## src/rtl/fu_pkg.sv

```systemverilog
// Shared FU interface definitions: payload field widths, the packed payload
// record carried from the reservation station to any functional unit, and
// its reset/default value. FU wrappers and fu_dispatch import this package
// so there is one definition of the payload layout.
package fu_pkg;

   localparam int unsigned FU_INST_ID_BITS = 6;
   localparam int unsigned FU_PRN_BITS     = 6;
   localparam int unsigned FU_MAX_OPERANDS = 3;
   localparam int unsigned FU_INST_BITS    = 32;
   localparam int unsigned FU_PC_BITS      = 64;
   localparam int unsigned FU_OP_BITS      = 64;

   typedef struct packed {
      logic [FU_INST_ID_BITS-1:0]                    inst_id;
      logic [FU_INST_BITS-1:0]                       inst;
      logic [FU_PC_BITS-1:0]                         pc;
      logic [FU_MAX_OPERANDS-1:0][FU_OP_BITS-1:0]    op;
      logic [FU_MAX_OPERANDS-1:0][FU_PRN_BITS-1:0]   out_prn;
   } fu_payload_t;

   localparam fu_payload_t FU_PAYLOAD_DEFAULT = '0;

endpackage

```

## src/rtl/fu_payload_fifo.sv

```systemverilog
// In-order synchronous FIFO of fu_payload_t entries.
// Ports:
//   clk, rst     clock, asynchronous active-low reset
//   flush        synchronous clear (head=tail, count=0)
//   push, wdata  write wdata at tail (ignored when full)
//   pop          advance head (ignored when empty)
//   rdata        current head entry (stale/default when empty)
//   full, empty  occupancy flags derived from the registered count
module fu_payload_fifo
   import fu_pkg::*;
#(
   parameter int unsigned DEPTH = 4
) (
   input  logic        clk,
   input  logic        rst,
   input  logic        flush,
   input  logic        push,
   input  fu_payload_t wdata,
   input  logic        pop,
   output fu_payload_t rdata,
   output logic        full,
   output logic        empty
);

   localparam int unsigned PTR_BITS = (DEPTH > 1) ? $clog2(DEPTH) : 1;
   localparam int unsigned CNT_BITS = $clog2(DEPTH + 1);

   fu_payload_t         mem [DEPTH];
   logic [PTR_BITS-1:0] head;
   logic [PTR_BITS-1:0] tail;
   logic [CNT_BITS-1:0] count;
   logic                push_en;
   logic                pop_en;

   // Count is one bit wider than the pointers so full and empty differ.
   assign full    = (count == CNT_BITS'(DEPTH));
   assign empty   = (count == '0);
   assign push_en = push && !full;
   assign pop_en  = pop && !empty;
   assign rdata   = mem[head];

   // Pointers and occupancy; DEPTH is a power of two so pointers wrap naturally.
   always_ff @(posedge clk or negedge rst) begin
      if (!rst) begin
         head  <= '0;
         tail  <= '0;
         count <= '0;
      end else if (flush) begin
         head  <= '0;
         tail  <= '0;
         count <= '0;
      end else begin
         if (push_en) tail <= tail + PTR_BITS'(1);
         if (pop_en)  head <= head + PTR_BITS'(1);
         if (push_en && !pop_en)      count <= count + CNT_BITS'(1);
         else if (pop_en && !push_en) count <= count - CNT_BITS'(1);
      end
   end

   // Storage; cleared on reset so the head payload reads as zero afterwards.
   always_ff @(posedge clk or negedge rst) begin
      if (!rst) begin
         for (int unsigned i = 0; i < DEPTH; i++) mem[PTR_BITS'(i)] <= FU_PAYLOAD_DEFAULT;
      end else if (push_en && !flush) begin
         mem[tail] <= wdata;
      end
   end

endmodule

```

## src/rtl/fu_dispatch.sv

```systemverilog
// Issue-side initiator for one functional unit. Buffers ready instructions
// from the reservation station, presents the oldest to the FU, and throttles
// issue once MAX_INFLIGHT instructions are outstanding.
// INST_ID_BITS/PRN_BITS/MAX_OPERANDS must match the fu_pkg payload widths.
// Ports:
//   clk, rst            clock, asynchronous active-low reset
//   flush               synchronous flush: drops queue and outstanding count
//   rs_valid/rs_ready   RS handshake; rs_* payload written on acceptance
//   inst_valid          issue strobe (head pops on every cycle it is high)
//   inst_id..out_prn    head entry payload
//   fu_ready            FU can take an instruction this cycle
//   fu_out_valid        FU completion pulse
//   inflight            issued-but-uncompleted count
//   empty               queue holds no entries
//   err_underflow       sticky: completion seen with nothing outstanding
module fu_dispatch
   import fu_pkg::*;
#(
   parameter int unsigned INST_ID_BITS = FU_INST_ID_BITS,
   parameter int unsigned PRN_BITS     = FU_PRN_BITS,
   parameter int unsigned MAX_OPERANDS = FU_MAX_OPERANDS,
   parameter int unsigned DEPTH        = 4,
   parameter int unsigned MAX_INFLIGHT = 4
) (
   input  logic                                  clk,
   input  logic                                  rst,
   input  logic                                  flush,
   input  logic                                  rs_valid,
   output logic                                  rs_ready,
   input  logic [INST_ID_BITS-1:0]               rs_inst_id,
   input  logic [31:0]                           rs_inst,
   input  logic [63:0]                           rs_pc,
   input  logic [63:0]                           rs_op      [MAX_OPERANDS],
   input  logic [PRN_BITS-1:0]                   rs_out_prn [MAX_OPERANDS],
   output logic                                  inst_valid,
   output logic [INST_ID_BITS-1:0]               inst_id,
   output logic [31:0]                           inst,
   output logic [63:0]                           pc,
   output logic [63:0]                           op         [MAX_OPERANDS],
   output logic [PRN_BITS-1:0]                   out_prn    [MAX_OPERANDS],
   input  logic                                  fu_ready,
   input  logic                                  fu_out_valid,
   output logic [$clog2(MAX_INFLIGHT+1)-1:0]     inflight,
   output logic                                  empty,
   output logic                                  err_underflow
);

   localparam int unsigned IF_BITS = $clog2(MAX_INFLIGHT + 1);

   fu_payload_t wdata;
   fu_payload_t rdata;
   logic        fifo_full;
   logic        fifo_empty;

   // Pack RS payload into the FIFO record and unpack the head for the FU.
   assign wdata.inst_id = rs_inst_id;
   assign wdata.inst    = rs_inst;
   assign wdata.pc      = rs_pc;
   assign inst_id       = rdata.inst_id;
   assign inst          = rdata.inst;
   assign pc            = rdata.pc;

   for (genvar k = 0; k < MAX_OPERANDS; k++) begin : g_slot
      assign wdata.op[k]      = rs_op[k];
      assign wdata.out_prn[k] = rs_out_prn[k];
      assign op[k]            = rdata.op[k];
      assign out_prn[k]       = rdata.out_prn[k];
   end

   // Handshakes: no pop-to-push pass-through, so full alone blocks the RS.
   assign rs_ready   = !fifo_full && !flush;
   assign inst_valid = !fifo_empty && fu_ready && !flush &&
                       (inflight < IF_BITS'(MAX_INFLIGHT));
   assign empty      = fifo_empty;

   fu_payload_fifo #(
      .DEPTH (DEPTH)
   ) u_fifo (
      .clk   (clk),
      .rst   (rst),
      .flush (flush),
      .push  (rs_valid && rs_ready),
      .wdata (wdata),
      .pop   (inst_valid),
      .rdata (rdata),
      .full  (fifo_full),
      .empty (fifo_empty)
   );

   // Outstanding count; completions on a flush cycle are dropped, and a
   // completion with nothing outstanding leaves the count at zero.
   always_ff @(posedge clk or negedge rst) begin
      if (!rst) begin
         inflight      <= '0;
         err_underflow <= 1'b0;
      end else if (flush) begin
         inflight <= '0;
      end else begin
         if (inst_valid && !fu_out_valid) begin
            inflight <= inflight + IF_BITS'(1);
         end else if (fu_out_valid && !inst_valid && (inflight != '0)) begin
            inflight <= inflight - IF_BITS'(1);
         end
         if (fu_out_valid && (inflight == '0)) err_underflow <= 1'b1;
      end
   end

endmodule
```

## config.mk

```make
export PLATFORM = ihp-sg13g2
export DESIGN_NAME = fu_dispatch
export DESIGN_NICKNAME = d
export VERILOG_FILES = /design/src/rtl/fu_pkg.sv /design/src/rtl/fu_payload_fifo.sv /design/src/rtl/fu_dispatch.sv
export SDC_FILE = /design/constraint.sdc
export NUM_CORES = 1
export LEC_CHECK = 0
export BUFFER_PORTS_ARGS = -buffer_cell sg13g2_buf_4
export CAP_MARGIN = 0
export CORE_MARGIN = 20
export CORE_UTILIZATION = 38
export CTS_CLUSTER_SIZE = 7
export DETAILED_ROUTE_END_ITERATION = 16
export MAX_ROUTING_LAYER = Metal4
export PLACE_DENSITY_LB_ADDON = 0.12
export SLEW_MARGIN = 25
export SYNTH_ARGS = -nofsm -noshare
export SYNTH_HDL_FRONTEND = slang
export SYNTH_SLANG_ARGS = --single-unit
```

## constraint.sdc

```tcl
create_clock -name clk -period 1.1 [get_ports clk]
set_input_delay 0.055 -clock clk [delete_from_list [all_inputs] [get_ports clk]]
set_output_delay 0.055 -clock clk [all_outputs]
set_load 0.01 [all_outputs]
```

==> flow_summary.toml, run 1 <==
[layout]
utilization_pct = 53.20
n_fill_cell = 12720
layout-drive-gt1-share_pct = 29.68
area_delta_synth_final_pct = 38.83
finalNetCount = 5212

[run]
cap_violations = 0

[critical_path]
worst-path-max-fanout = 6
critPathLaunchType = "flop"
crit_start = "u_fifo.head[0]"
end_kind = "primary output"
crit_type = "reg2out"
r2r-start = "u_fifo.count[0]"
arrival_ps = 1430
worstPathRequired_ps = 1040

[sta]
slew_headroom_pct = 86.26
finalClockSkew_ps = 10.12
finalHoldViolCount = 0
worst_pin_slew_ps = 344.6
slew_viol_final = 0
period_share_pct = 134.7
drv_fanout = 2
finalWorstSetupSlack_ps = -381.4
setup_viol = 1656
fin_tns_setup_ps = -257530
fin_crit_ps = 1481
fmax_mhz = 675.0
rsz0062_at_grt = "yes"

[route]
drt.antenna.violating_nets = 0
wl_metal4_um = 942
wl_metal2_mm = 106.8
vias_per_cell = 6.518
wirelength_mm = 215.0
top_layer_used = "Metal4"
drc = 0
firstDrtPassIters = 4
wire_per_inst_um = 43.82
drt_iter0_drc = 961
wl_metal3_mm = 107.3
vias = 31980

[place]
dp_slack_ps = -529.5
port_buffers = 636
gp_congestion = 0.6825
dp_hpwl_mm = 163.9

[hold_path]
worst_hold_startpoint = "flush"
hp-class = "in2reg"

[pwr]
switching_power_mw = 26.76
power_frac_comb_pct = 15.8
p_sw_share_pct = 17.59
max-vdd-ir-drop_v = 0.02740
power_density_mw_per_mm2 = 1090
power_frac_clock_pct = 30.7
total_leakage_power_nw = 9281
seqPwrFrac_pct = 53.5
internal_power_mw = 125.3

[clocking]
clock-root-buffer = "buf_16"
clkSinkCount = 1259
cts_buffer_depth = 4
h-tree-depth = 5
worstSkewPairLatency_ps = 440
clk_pin_slew_worst_paths_ps = 20
cts_buffers = 229
cts_tree = "built"

[floorplan]
die_w_um = 554.3
tap_cells = 0
die_h_um = 554.3
dieArea_mm2 = 0.3073
rows = 135
start_util_pct = 38.32
core-area_mm2 = 0.2623
ios = 637

[yosys]
synth.area.top_cells = "dfrbpq_1 (61%), mux2_1 (23%), mux4_1 (12%)"
ys.flop_type = "dfrbpq_1"
synth.avg_cell_area_um2 = 32.22
ys_seq_area_share_pct = 61.36
yosys_warnings = 1
netlist_instances = 3120
synth_area_mm2 = 0.1005
syn_nets = 3438
yosys.area.top_type = "dfrbpq_1"
ys_types = 28
synth.top_cell.area_share_pct = 61.36
synth.most_common_cell = "dfrbpq_1"
ys_ff_latch = 1259
ys_top_cells_by_count = "dfrbpq_1 (1259), mux2_1 (1251), mux4_1 (312), buf_8 (94), buf_2 (58)"

[grt]
gr-total-overflow = 0
grt_usage_pct = 12.27
antenna_found_initial = 1
grt_pass1_vias = 38070
grt_max_degree = 17
grt_pass1_wl_mm = 314.4

[outcome]
violations = "fanout limit, setup timing"
status = "finished, violations left"
-- metal layers --
metal   GRT usage (%)  up-vias
Metal1              -    16720
Metal2          19.50    15190
Metal3          16.35       68
Metal4              0        0
Metal5              -        -
-- critical path: stages (launching register included) --
cell	delay [ps]
dfrbpq_2	210
buf_8	110
buf_2	130
buf_4	140
mux4_1	300
buf_4	110
-- kinds of logic (layout without fill, tap and decap cells) --
group                  count (synthesis)  count (layout)  share of synthesized area, %
flip-flops                          1259            1259                         61.36
buffers and inverters                239            2024                         3.637
multiplexers                        1563            1563                         34.41
AO/OA/AOI/OAI                         13              13                        0.1336
other                                  0               2                             0
AND/OR/NAND/NOR                       41              41                        0.3953
XOR/XNOR                               5               5                       0.07220
-- cell usage in the layout (no fill, tap or decap), types with 2 or more instances in the layout --
cell type / synthesis / final
xnor2_1: 5 / 5
o21ai_1: 4 / 4
nor3_2: 2 / 2
inv_1: 5 / 6
buf_16: 0 / 437
nand3_1: 3 / 3
nor2b_1: 5 / 5
mux4_1: 312 / 312
buf_8: 94 / 213
dlygate4sd3_1: 0 / 317
and2_2: 0 / 2
antennanp: 0 / 2
nor2_1: 8 / 7
nor2_2: 1 / 2
dfrbpq_2: 0 / 5
nor3_1: 3 / 3
mux2_1: 1251 / 1251
dfrbpq_1: 1259 / 1254
or2_1: 3 / 3
buf_2: 58 / 142
a221oi_1: 2 / 2
nand2b_1: 7 / 7
buf_1: 42 / 259
buf_4: 40 / 650
a21oi_1: 6 / 6
-- path summary, 6_finish.rpt --
path / endpoint / slack [ps] / depth (start not counted)
min: u_fifo.mem[1237] / 200 / 6
max in group asynchronous: u_fifo.mem[109] / -330 / 8
min reg2reg: u_fifo.mem[846] / 310 / 1
max: inst[24] / -380 / 5
min in group asynchronous: u_fifo.mem[1237] / 510 / 4
max reg2reg: u_fifo.mem[497] / -250 / 8
-- repair_timing --
action	CTS	global route
cloned	0	0
endpoints found under the hold margin	1275	0
hold buffers	317	0
setup endpoints to repair	1512	1667
pin swaps	6	0
resized for setup	382	69
setup buffers	64	30
-- state kept, by name, indices dropped and copies added, names as in the netlist --
name and cells:
inflight 3, u_fifo.mem 1248, u_fifo.tail 2, u_fifo.head 2
u_fifo.count 3, err_underflow 1
-- final cells by class --
| class | count | area (um2) | area share (%) |
|---|---|---|---|
| diodes | 2 | 10.89 | 0.007801 |
| clock buffers | 241 | 10930 | 7.833 |
| clock inverters | 1 | 5.443 | 0.003900 |
| flip-flops and latches | 1259 | 61690 | 44.20 |
| repair buffers | 1777 | 31690 | 22.71 |
| inverters | 5 | 27.22 | 0.01950 |
| multi-input cells | 1622 | 35200 | 25.22 |
-- power by group through the flow --
stage	registers, mW	logic (mW)	clock network [mW]
floorplan	80.4	12.6	0
global placement	81.8	21.9	0
detailed placement	81.8	22.0	0
CTS	81.4	24.1	47.1
global route	82.3	25.7	49.0
finish	81.3	24.0	46.7
-- metrics by stage --
stage	cells	hold WS [ps]	total power, mW	area, um2
global route	4906	53.45	156.9	139600
CTS	4886	46.50	152.6	138800
global placement	4258	261.7	103.8	117000
floorplan	3120	152.0	92.94	101800
finish	4907	198.1	152.1	139600
detailed placement	4265	261.9	103.8	117000
Note: power is estimated with default switching activity, not from simulation.
==> run 2: changes to the inputs <==
Clock period 1.1 ns to 1.4 ns, I/O delays scaled along.
==> flow_summary.toml, run 2 (same netlist as run 1, synthesis figures left out) <==
[outcome]
status = "finished, violations left"
violations = "fanout limit, setup timing"

[layout]
layout_common_cells = "dfrbpq_1 (1255), mux2_1 (1251), buf_4 (654), buf_16 (330), dlygate4sd3_1 (318)"
layout-drive-gt1-share_pct = 28.46
n_fill_cell = 12950
largest_reg_flops = 1248
final_common_cell = "dfrbpq_1"
area_delta_synth_final_pct = 34.31
top_regs = "u_fifo.mem x1248, inflight x3, u_fifo.count x3"
final_cells = 4820
finalNetCount = 5125
regMostFlops = "u_fifo.mem"

[clocking]
cts_buffers = 229
cts_tree = "built"
clk_pin_slew_worst_paths_ps = 20
worstSkewPairLatency_ps = 440
h-tree-depth = 5
cts_buffer_depth = 4
clkSinkCount = 1259
clock-root-buffer = "buf_16"

[place]
placedCellCount = 4202
dp_hpwl_mm = 162.6
port_buffers = 636
gp_congestion = 0.6801

[grt]
gr-total-overflow = 0
antenna_found_initial = 3
grt_pass1_vias = 37770
grt_pass1_wl_mm = 311.1
grt_max_degree = 17
grt_usage_pct = 12.14

[route]
drt_iter0_drc = 985
wire_per_inst_um = 44.23
wirelength_mm = 213.2
vias_per_cell = 6.563
vias = 31630
firstDrtPassIters = 4
drt.antenna.violating_nets = 0
drc = 0

[pwr]
power_frac_clock_pct = 30.8
p_sw_share_pct = 17.57
power_density_mw_per_mm2 = 884.7
power_frac_comb_pct = 15.7
max-vdd-ir-drop_v = 0.01560
seqPwrFrac_pct = 53.5
internal_power_mw = 98.44
total_leakage_power_nw = 9458
switching_power_mw = 20.99

[critical_path]
worstPathRequired_ps = 1330
end_kind = "primary output"
arrival_ps = 1430
worst-path-max-fanout = 7
crit_type = "reg2out"
critPathLaunchType = "flop"

[sta]
fin_crit_ps = 1499
hold_ws_ps = 197.2
setup_viol = 203
rsz0062_at_grt = "yes"
slew_headroom_pct = 84.23
fmax_mhz = 667.3
finalWorstSetupSlack_ps = -98.61
finalClockSkew_ps = 11.28
finalHoldViolCount = 0
period_share_pct = 107.0
slew_viol_final = 0
drv_fanout = 1
worst_pin_slew_ps = 395.3

[floorplan]
die_h_um = 554.3
dieArea_mm2 = 0.3073
start_util_pct = 38.32
tap_cells = 0
core-area_mm2 = 0.2623
die_w_um = 554.3
rows = 135
ios = 637

[run]
cap_violations = 0

[hold_path]
hp-class = "in2reg"
## run 2: changes by cell type in the layout (fill, tap and decap cells not counted), sizes merged
cell	delta
dlygate4sd3	+1
buf	-88
## run 2: layout make-up
class	count	area (um2)	area share (%)
Antenna cell	2	10.89	0.008064
Clock buffer	241	10930	8.097
Inverter	5	27.22	0.02016
Multi-Input combinational cell	1622	35200	26.07
Clock inverter	1	5.443	0.004032
Timing Repair Buffer	1690	27150	20.11
Sequential cell	1259	61680	45.69
## run 2: path summary, 6_finish.rpt
path	start	to	slack, ps	cells past startpoint
worst max-delay path	u_fifo.head[0]	op[20]	-100	6
worst min-delay path	flush	u_fifo.tail[1]	200	3
worst max register to register	u_fifo.count[0]	u_fifo.mem[350]	110	8
worst min register to register	u_fifo.mem[60]	u_fifo.mem[60]	310	1
max in group asynchronous	rst	u_fifo.mem[620]	80	6
min in group asynchronous	rst	u_fifo.mem[1166]	450	3
## run 2: through the flow
stage | power, mW | setup TNS, ps | area (um2) | utilization, % | setup WS, ps
2_1_floorplan | 72.84 | 0 | 100500 | - | 190.2
3_3_place_gp | 81.22 | -17930 | 114600 | 43.69 | -120.3
3_5_place_dp | 81.27 | -7373 | 114600 | 43.70 | -78.43
4_1_cts | 119.5 | -58860 | 133200 | 50.78 | -264.4
5_1_grt | 123.3 | -75620 | 135000 | 51.46 | -322.7
6_report | 119.4 | -6623 | 135000 | 51.46 | -98.61
## run 2: per-layer routing
layer | routed length [um] | track usage (%) | up-vias | part of all wire (%)
Metal1 | - | - | 16540 | -
Metal2 | 106400 | 19.45 | 15010 | 50
Metal3 | 106100 | 16.07 | 84 | 50
Metal4 | 730 | 0 | 0 | 0.34
Metal5 | 0 | - | - | 0
## run 2: repair_timing
item	CTS	global route
gates resized for setup	225	126
hold endpoints to repair	1262	0
setup buffers	26	34
hold buffers	318	0
pin swaps	2	4
endpoints found under the setup margin	491	440
## run 2: power by group through the flow
stage / combinational [mW] / sequential, mW / clock (mW)
floorplan: 9.70 / 63.1 / 0
global placement: 16.9 / 64.3 / 0
detailed placement: 17.0 / 64.3 / 0
CTS: 18.5 / 64.0 / 37.1
global route: 20.2 / 64.7 / 38.5
finish: 18.8 / 63.9 / 36.7
## run 2: critical path: stages, from the launching register on
cell and delay, ps:
dfrbpq_2 230, buf_16 120, buf_16 90, buf_1 90
buf_8 90, mux4_1 270, buf_4 110
